`config.mk`:
```
export PLATFORM = ihp-sg13g2
export DESIGN_NAME = multiword_add_sequencer
export DESIGN_NICKNAME = d
export VERILOG_FILES = /design/src/rtl/multiword_add_sequencer.sv
export SDC_FILE = /design/constraint.sdc
export NUM_CORES = 1
export LEC_CHECK = 0
export BUFFER_PORTS_ARGS = -buffer_cell sg13g2_buf_2
export CORE_AREA = 25 25 118 157
export CTS_BUF_LIST = sg13g2_buf_16
export DETAILED_ROUTE_END_ITERATION = 8
export DIE_AREA = 0 0 143 182
export PLACE_DENSITY_LB_ADDON = 0.05
export SYNTH_ARGS = -nofsm -noshare
export SYNTH_HDL_FRONTEND = slang
export SYNTH_SLANG_ARGS = --single-unit
```
`constraint.sdc`:
```
create_clock -name clk -period 0.8 [get_ports clk]
set_input_delay 0.12 -clock clk [delete_from_list [all_inputs] [get_ports clk]]
set_output_delay 0.12 -clock clk [all_outputs]
set_load 0.01 [all_outputs]
```
`src/rtl/multiword_add_sequencer.sv`:
```
// Serial multi-word adder: time-shares one external WIDTH-bit adder slice,
// one slice per clock, LSB slice first, with the carry registered between slices.
module multiword_add_sequencer #(
    parameter int unsigned WIDTH = 4,
    parameter int unsigned WORDS = 4
) (
    input  logic                     clk,
    input  logic                     rst,
    input  logic                     in_valid,
    output logic                     in_ready,
    input  logic [WIDTH*WORDS-1:0]   a,
    input  logic [WIDTH*WORDS-1:0]   b,
    input  logic                     c_in,
    output logic [WIDTH-1:0]         add_a,
    output logic [WIDTH-1:0]         add_b,
    output logic                     add_cin,
    input  logic [WIDTH-1:0]         add_sum,
    input  logic                     add_cout,
    output logic                     res_valid,
    input  logic                     res_ready,
    output logic [WIDTH*WORDS-1:0]   sum,
    output logic                     c_out,
    output logic                     busy
);

    localparam int unsigned N    = WIDTH * WORDS;
    localparam int unsigned IDXW = (WORDS > 1) ? $clog2(WORDS) : 1;
    localparam logic [IDXW-1:0] LAST_IDX = IDXW'(WORDS - 1);

    typedef enum logic [1:0] {
        IDLE = 2'd0,
        RUN  = 2'd1,
        DONE = 2'd2
    } state_t;

    state_t          state;
    state_t          state_next;
    logic [N-1:0]    a_reg;
    logic [N-1:0]    b_reg;
    logic            carry_reg;
    logic [IDXW-1:0] idx;
    logic            accept;

    assign accept = in_valid && in_ready;

    // State register
    always_ff @(posedge clk) begin
        if (rst) begin
            state <= IDLE;
        end else begin
            state <= state_next;
        end
    end

    // Next-state logic
    always_comb begin
        state_next = state;
        case (state)
            IDLE:    if (accept) state_next = RUN;
            RUN:     if (idx == LAST_IDX) state_next = DONE;
            DONE:    if (res_ready) state_next = IDLE;
            default: state_next = IDLE;
        endcase
    end

    // Output decode; the adder ports are quiet outside RUN
    always_comb begin
        in_ready  = 1'b0;
        res_valid = 1'b0;
        busy      = 1'b0;
        add_a     = '0;
        add_b     = '0;
        add_cin   = 1'b0;
        case (state)
            IDLE: in_ready = 1'b1;
            RUN: begin
                busy    = 1'b1;
                add_a   = a_reg[32'(idx) * WIDTH +: WIDTH];
                add_b   = b_reg[32'(idx) * WIDTH +: WIDTH];
                add_cin = carry_reg;
            end
            DONE: begin
                busy      = 1'b1;
                res_valid = 1'b1;
            end
            default: ;
        endcase
    end

    // Operand capture and per-slice result collection
    always_ff @(posedge clk) begin
        if (rst) begin
            a_reg     <= '0;
            b_reg     <= '0;
            carry_reg <= 1'b0;
            idx       <= '0;
            sum       <= '0;
            c_out     <= 1'b0;
        end else begin
            case (state)
                IDLE: begin
                    if (accept) begin
                        a_reg     <= a;
                        b_reg     <= b;
                        carry_reg <= c_in;
                        idx       <= '0;
                        sum       <= '0;
                    end
                end
                RUN: begin
                    sum[32'(idx) * WIDTH +: WIDTH] <= add_sum;
                    carry_reg <= add_cout;
                    idx       <= idx + IDXW'(1);
                    if (idx == LAST_IDX) begin
                        c_out <= add_cout;
                    end
                end
                default: ;
            endcase
        end
    end

endmodule

```
==> impl_metrics.tcl, run 1 <==
set metrics [dict create \
    ios 71 \
    hold_viol 0 \
    hp-start "a[13]" \
    cts.path.max_buffers 2 \
    setup-violations-final 62 \
    drcViolationCount 0 \
    grt_pass1_wl_um 18900 \
    crit_arrival_ns 0.87 \
    start_util 0.443 \
    dpl.hpwl_um 9300 \
    timing.rr.start "state[0]" \
    fin_crit_ns 0.988 \
    seq_area_frac_synth 0.504 \
    clk_pin_slew_ns 0.02 \
    synthTopCellsByArea "dfrbpq_1 50%, o21ai_1 6.4%, a21oi_1 6.0%" \
    hold_path_class "input pin to flip-flop" \
    total_power_w 0.00739 \
    htreeDepth 3 \
    peakVddDrop_mv 8.95 \
    die_area_um2 26000 \
    drv_slew 0 \
    nNetsFinal 515 \
    leakage_nw 314 \
    grt_overflow 0 \
    grt_start_max_net_pins 9 \
    slew_headroom 0.900 \
    avgRoutedWirePerCell_um 26.1 \
    worstReg2RegEnd "sum[4]" \
    clock_latency_ns 0.16 \
    final_common_cell "buf_2" \
    fin_ws_ns -0.188 \
    reg2reg_depth 6 \
    cts_root_buffer "buf_16" \
    tapCellCount 0 \
    gp_congestion 0.530 \
    avgSynthCellArea_um2 18.1 \
    pre_cts_ws_ns -0.0946 \
    track_usage 0.0668 \
    antenna_left 0 \
    fin_setup_tns_ns -7.33 \
    crit_fanout 5 \
    die_h_um 182 \
    layout_common_cells "89 x buf_2, 54 x tiehi, 51 x dfrbpq_1, 37 x o21ai_1, 34 x a21oi_1" \
    numCtsBuffers 9 \
    syn_to_final_growth_pct 52.2 \
    worst_slew_pin_slew_ns 0.251 \
    start_kind "flip-flop" \
    grt_pass1_vias 2779 \
    rrSetupSlack_ns -0.18 \
    fin_crit_sh 1.24 \
    synth_largest_area_cell "dfrbpq_1" \
    synthCells 290 \
    antenna_cells 0 \
    worstPathRequired_ns 0.68 \
    status "complete, but fails checks" \
    synth_cell_type_count 22 \
    fmax_mhz 1010 \
    core_area_um2 11800 \
    violations "setup timing" \
    antenna_found_initial 0 \
    vias_per_cell 5.50 \
    cts_tree "built" \
    drt_iter0_drc 147 \
    yosysWarnings 1 \
    clock-sinks 54 \
    portBuffers 70 \
    synth_top_cell_area_share 0.504 \
    path_class "flip-flop to output pin" \
    dr_total_vias 2628 \
    skew_ns 0.00293 \
    wl_um 12500 \
    powerDensity_nw_per_um2 925 \
    fanout_violations 0 \
    cap_violations 0 \
    syn-cell-area_um2 5250 \
    ys_ff_latch 54 \
    drive_gt1_frac 0.324 \
    firstDrtPassIters 4 \
    die_w_um 143 \
    rsz0062_at_grt "true" \
    critPathCaptureType "output pin" \
    postCtsHoldBufs 0 \
    rows 34 \
    min_to "a_reg[13]" \
    hold_path_depth 3 \
    nFillCells 576 \
]
kinds of logic after synthesis:
group,Yosys count,share of synthesized area
multiplexers,8,0.0580
AND/OR/NAND/NOR,82,0.140
buffers and inverters,37,0.0808
other,1,0.00138
AO/OA/AOI/OAI,108,0.216
flip-flops,54,0.504
power by group:
group | internal (W) | switching, W
Sequential | 0.00381 | 0.0000438
Combinational | 0.000645 | 0.000412
Clock | 0.00166 | 0.000818
Total | 0.00612 | 0.00127
through the flow:
stage | cell area, um2 | std cells | hold slack, ns | util
finish | 7990 | 478 | 0.132 | 0.675
detailed placement | 6670 | 450 | 0.298 | 0.563
global route | 7990 | 478 | 0.124 | 0.675
CTS | 7760 | 477 | 0.119 | 0.655
global placement | 6670 | 450 | 0.294 | 0.563
floorplan | 5640 | 343 | 0.229 | -
worst max-delay path, cell delays in order (launching register included):
cell,delay (ns)
dfrbpq_2,0.20
buf_8,0.10
mux4_1,0.23
and2_1,0.09
buf_2,0.08
how the worst max path moves through the flow:
stage / start / end / cells past startpoint / slack (ns)
6_report: idx[0] / add_b[2] / 4 / -0.19
5_1_grt: state[0] / add_a[0] / 5 / -0.25
4_1_cts: idx[0] / add_b[0] / 4 / -0.21
3_5_place_dp: state[1] / a_reg[6] / 5 / -0.09
3_3_place_gp: state[0] / add_a[0] / 5 / -0.08
2_1_floorplan: state[0] / sum[9] / 6 / -0.02
layer usage:
layer / wire length, um / vias to the layer above / GRT usage
Metal4: 295 / 0 / 0
Metal2: 7390 / 1142 / 0.186
Metal5: 0 / - / 0
Metal1: - / 1437 / -
Metal3: 4780 / 49 / 0.0908
what timing repair did:
item | in CTS | in global routing
resized for setup | 60 | 35
pin swaps | 58 | 58
setup endpoints to repair | 65 | 66
setup buffers | 12 | 7
cell usage after synthesis:
cell type  number
dfrbpq_1       54
o21ai_1        37
a21oi_1        35
nand3_1        33
nand2b_1       20
a221oi_1       17
a21o_1         16
and2_1         12
buf_1          11
buf_2          10
mux4_1          8
nor2b_1         7
buf_8           6
nor2_1          6
buf_4           5
inv_1           4
a22oi_1         3
or2_1           2
inv_8           1
nand2_1         1
nor2b_2         1
tiehi           1
cell type report:
cell class / count / area [um2] / share of cell area
tie: 54 / 392 / 0.0490
clock inverter: 7 / 38.1 / 0.00477
sequential: 54 / 2650 / 0.332
clock buffer: 9 / 408 / 0.0511
inverter: 5 / 39.9 / 0.00499
multi-input combinational: 198 / 2210 / 0.277
timing repair buffer: 151 / 2250 / 0.281
Power figures use the tool's default switching activity.
==> run 2, diff against run 1 <==
Settings changed: CELL_PAD_IN_SITES_DETAIL_PLACEMENT from default to 0, CELL_PAD_IN_SITES_GLOBAL_PLACEMENT from default to 1, CORE_AREA 25 25 118 157 to 25 25 123 165, DIE_AREA 0 0 143 182 to 0 0 148 190.
==> run 2 against run 1 <==
Net effect:
- the flow still finishes with violations (setup timing)
- hold slack hardly changed
- maximum frequency hardly changed
- utilization is 8.7 points lower
- first-iteration DRC count is 6.1% lower
- via count is 1.1% lower
- die area is 8.0% higher
- clock-buffer cell count stayed put
- setup slack hardly changed
- final area is 2.5% lower
- register-to-register slack better by 0.03 ns
- clock skew hardly changed
- sequential cell count stayed put
==> impl_metrics.tcl, run 2 (synthesis results as in run 1) <==
set metrics [dict create \
    rows 36 \
    final_util 0.587 \
    firstDrtPassIters 4 \
    portBuffers 70 \
    path_cells "buf_16 > mux4_1 > and2_1 > buf_2" \
    crit_arrival_ns 0.87 \
    grt_pass1_wl_um 19200 \
    status "complete, but fails checks" \
    cts_root_buffer "buf_16" \
    cap_violations 0 \
    clock-sinks 54 \
    htreeDepth 3 \
    powerDensity_nw_per_um2 933 \
    peakVddDrop_mv 15.2 \
    worst_slew_pin_slew_ns 0.164 \
    drcViolationCount 0 \
    placedCellCount 444 \
    grt_pass1_vias 2759 \
    dpl.hpwl_um 9730 \
    clk_pin_slew_ns 0.02 \
    numCtsBuffers 9 \
    max_stage_delay_ns 0.22 \
    layout.cells.non_filler 472 \
    worstPathRequired_ns 0.68 \
    power.share.clock 0.337 \
    layout_common_cells "91 x buf_2, 54 x tiehi, 50 x dfrbpq_1, 37 x o21ai_1, 34 x a21oi_1" \
    p_sw_w 0.00123 \
    intPower_w 0.00603 \
    fin_crit_ns 0.988 \
    slowest_stage "dfrbpq_2" \
    slew_headroom 0.934 \
    clock_latency_ns 0.16 \
    skew_ns 0.00300 \
    core_area_um2 13300 \
    nNetsFinal 510 \
    critPathTopFamily "flip-flops" \
    avgRoutedWirePerCell_um 26.3 \
    syn_to_final_growth_pct 48.3 \
    hold_viol 0 \
    die_h_um 190 \
    leakage_nw 401 \
    crit_fanout 7 \
    antenna_cells 0 \
    ios 71 \
    start_util 0.396 \
    vias_per_cell 5.51 \
    critPathCaptureType "output pin" \
    gp_congestion 0.498 \
    cp_num_buf_inv 2 \
    antenna_left 0 \
    violations "setup timing" \
    setup-violations-final 63 \
    swShare 0.170 \
    start_kind "flip-flop" \
    drive_gt1_frac 0.318 \
    fin_ws_ns -0.188 \
    antenna_found_initial 0 \
    hold_path_class "input pin to flip-flop" \
    path_class "flip-flop to output pin" \
    cts.path.max_buffers 2 \
    dr_total_vias 2599 \
    rsz0062_at_grt "true" \
    drt_iter0_drc 138 \
    wl_um 12400 \
    track_usage 0.0618 \
    pre_cts_ws_ns -0.120 \
    grt_start_max_net_pins 9 \
    fmax_mhz 1010 \
    drv_slew 0 \
    fanout_violations 0 \
    combPwrFrac 0.132 \
    tapCellCount 0 \
    seq_power_share 0.531 \
    cts_tree "built" \
    grt_overflow 0 \
    final_common_cell "buf_2" \
    fin_crit_sh 1.24 \
    holdWs_ns 0.132 \
    die_area_um2 28100 \
    die_w_um 148 \
]
run 2: path summary, 6_finish.rpt:
| path | start | end | slack, ns | cells past startpoint |
|---|---|---|---|---|
| worst min register to register | a_reg[0] | a_reg[0] | 0.30 | 2 |
| worst min-delay path | a[4] | a_reg[4] | 0.13 | 3 |
| worst max register to register | state[1] | a_reg[8] | -0.15 | 6 |
| worst max-delay path | idx[0] | add_a[3] | -0.19 | 4 |
run 2: cell type report:
cell class / instances / area [um2]
fillers: 733 / 5470
flip-flops and latches: 54 / 2650
multi-input cells: 198 / 2210
repair buffers: 146 / 2050
clock buffers: 9 / 408
tie cells: 54 / 392
inverters: 5 / 39.9
clock inverters: 6 / 32.7
run 2: power by group through the flow:
stage / logic, W / registers [W] / clock network [W]
floorplan: 0.000434 / 0.00387 / 0
global placement: 0.000718 / 0.00388 / 0
detailed placement: 0.000725 / 0.00388 / 0
CTS: 0.000927 / 0.00385 / 0.00250
global route: 0.00103 / 0.00386 / 0.00259
finish: 0.000961 / 0.00385 / 0.00245
run 2: through the flow:
| step | total power (W) | cell area (um2) | TNS [ns] |
|---|---|---|---|
| 2_1_floorplan | 0.00430 | 5640 | -0.393 |
| 3_3_place_gp | 0.00460 | 6680 | -4.42 |
| 3_5_place_dp | 0.00460 | 6680 | -4.90 |
| 4_1_cts | 0.00728 | 7690 | -7.04 |
| 5_1_grt | 0.00748 | 7790 | -10.14 |
| 6_report | 0.00727 | 7790 | -6.80 |
run 2: what timing repair did:
action                                  4_1_cts  5_1_grt
hold endpoints to repair                      0        0
setup buffers                                 9        9
resized for setup                            54       15
gates cloned                                  0        0
pin swaps                                    52       28
endpoints found under the setup margin       64       64
hold buffers                                  0        0
run 2: worst min-delay path, cell delays in order:
cell and delay [ns]:
buf_2 0.06, nand3_1 0.03, a21oi_1 0.05
run 2: layer usage:
layer,share of wire,track usage,routed length [um],vias to the layer above
Metal5,0,0,0,-
Metal4,0.011,0.00211,133,0
Metal3,0.37,0.0829,4630,39
Metal2,0.62,0.173,7620,1139
Metal1,-,-,-,1421
==> run 3, diff against run 2 <==
Settings changed: CORE_AREA 25 25 123 165 to 25 25 119 159, DIE_AREA 0 0 148 190 to 0 0 144 184, SETUP_SLACK_MARGIN from default to 0.02.
Clock period 0.8 ns to 1.1 ns, I/O delays scaled along.
==> run 3 against run 2 <==
Net effect:
- the flow now finishes without violations
- wire length down 8.1%
- sequential power decreased by 27%
- clock power decreased by 28%
- highest routed layer is now Metal5
- first-iteration DRC count is 3.6% higher
- critical path depth unchanged
- via count shrank 5.8%
- largest cell class unchanged
==> impl_metrics.tcl, run 3 (synthesis results as in run 1) <==
set metrics [dict create \
    powerDensity_nw_per_um2 741 \
    antenna_left 0 \
    critPathCaptureType "output pin" \
    tapCellCount 0 \
    seq_power_share 0.557 \
    setup-violations-final 0 \
    slew_headroom 0.900 \
    drive_gt1_frac 0.238 \
    final_area_um2 6790 \
    clk_pin_slew_ns 0.02 \
    track_usage 0.0585 \
    vias_per_cell 5.55 \
    start_kind "flip-flop" \
    cts_root_buffer "buf_16" \
    rows 35 \
    slowest_stage "dfrbpq_2" \
    final_common_cell "buf_2" \
    htreeDepth 3 \
    grt_overflow 0 \
    portBuffers 70 \
    antenna_found_initial 0 \
    swShare 0.168 \
    die_h_um 184 \
    placedCellCount 430 \
    die_w_um 144 \
    path_class "flip-flop to output pin" \
    grt_pass1_wl_um 17400 \
    core_area_um2 12300 \
    drcViolationCount 0 \
    clock-sinks 54 \
    antenna_cells 0 \
    seq_area_um2 2650 \
    fin_crit_sh 0.941 \
    cts_tree "built" \
    crit_arrival_ns 0.87 \
    clock_latency_ns 0.16 \
    place_area_um2 6320 \
    numCtsBuffers 9 \
    drt_iter0_drc 143 \
    worstPathRequired_ns 0.94 \
    gp_congestion 0.477 \
    start_util 0.426 \
    intPower_w 0.00418 \
    status "finished, final reports clean" \
    drv_slew 0 \
    fmax_mhz 966 \
    nFillCells 727 \
    hold_viol 0 \
    wl_um 11400 \
    grt_start_max_net_pins 9 \
    worst_slew_pin_slew_ns 0.250 \
    layout_common_cells "86 x buf_2, 54 x tiehi, 53 x dfrbpq_1, 37 x o21ai_1, 35 x a21oi_1" \
    grt_pass1_vias 2608 \
    leakage_nw 378 \
    crit_fanout 7 \
    fanout_violations 0 \
    fin_crit_ns 1.03 \
    multi_input_area_um2 2180 \
    die_area_um2 26500 \
    avgRoutedWirePerCell_um 25.8 \
    cap_violations 0 \
    path_cells "buf_8 > mux4_1 > and2_1 > buf_2" \
    max_stage_delay_ns 0.22 \
    postCtsHoldBufs 0 \
    dpl.hpwl_um 9110 \
    cts.path.max_buffers 2 \
    peakVddDrop_mv 8.53 \
    skew_ns 0.00155 \
    hold_path_class "input pin to flip-flop" \
    power.share.clock 0.352 \
    layout.cells.non_filler 441 \
    fin_setup_tns_ns 0 \
    nNetsFinal 483 \
    p_sw_w 0.000846 \
    ios 71 \
    dr_total_vias 2449 \
    rsz0062_at_grt "true" \
    final_util 0.551 \
    combPwrFrac 0.092 \
    syn_to_final_growth_pct 29.3 \
    firstDrtPassIters 4 \
]
==> run 3: cell count changes in the layout (fill, tap and decap cells not counted), sizes merged <==
cell / delta
buf: -27
inv: -4
==> run 3: power groups by stage <==
stage	registers, W	logic (W)	clock network, W
5_1_grt	0.00281	0.000510	0.00187
3_3_place_gp	0.00282	0.000449	0
2_1_floorplan	0.00281	0.000316	0
6_report	0.00280	0.000462	0.00177
3_5_place_dp	0.00282	0.000449	0
4_1_cts	0.00280	0.000457	0.00181
==> run 3: final timing paths <==
path	start	endpoint	slack, ns	cells after the start
worst max-delay path	idx[0]	add_b[3]	0.07	4
worst min-delay path	add_cout	c_out	0.18	3
worst max register to register	state[1]	b_reg[6]	0.11	5
worst min register to register	c_out	c_out	0.30	2
==> run 3: cell type report <==
class / count / area share
inverter: 5 / 0.00588
multi-input combinational: 198 / 0.321
sequential: 54 / 0.390
clock buffer: 9 / 0.0601
clock inverter: 2 / 0.00160
timing repair buffer: 119 / 0.164
tie: 54 / 0.0577
==> run 3: repair_timing <==
action                     4_1_cts  5_1_grt
setup buffers                    0        0
gates resized for setup          5        5
hold endpoints to repair         0        0
setup endpoints to repair       10       23
==> run 3: worst max-delay path: cells and delay by family, from the launching register on <==
family	cells	cell delay [ns]
buffers and inverters	2	0.19
DFF	1	0.22
muxes	1	0.22
and+or+nand+nor	1	0.09
==> run 3: metal layers <==
metal	up-vias	share of wire	wire length [um]	global-route usage
Metal1	1353	-	-	-
Metal2	1061	0.60	6840	0.162
Metal3	33	0.39	4430	0.0819
Metal4	2	0.0098	112	0
Metal5	-	0.0012	14	0
==> run 3: through the flow <==
stage | worst slack, ns | hold WS [ns] | power (W)
6_report | 0.0653 | 0.177 | 0.00503
5_1_grt | 0.00724 | 0.168 | 0.00518
4_1_cts | 0.0142 | 0.164 | 0.00506
3_5_place_dp | 0.0960 | 0.296 | 0.00327
3_3_place_gp | 0.0595 | 0.295 | 0.00327
2_1_floorplan | 0.237 | 0.274 | 0.00313
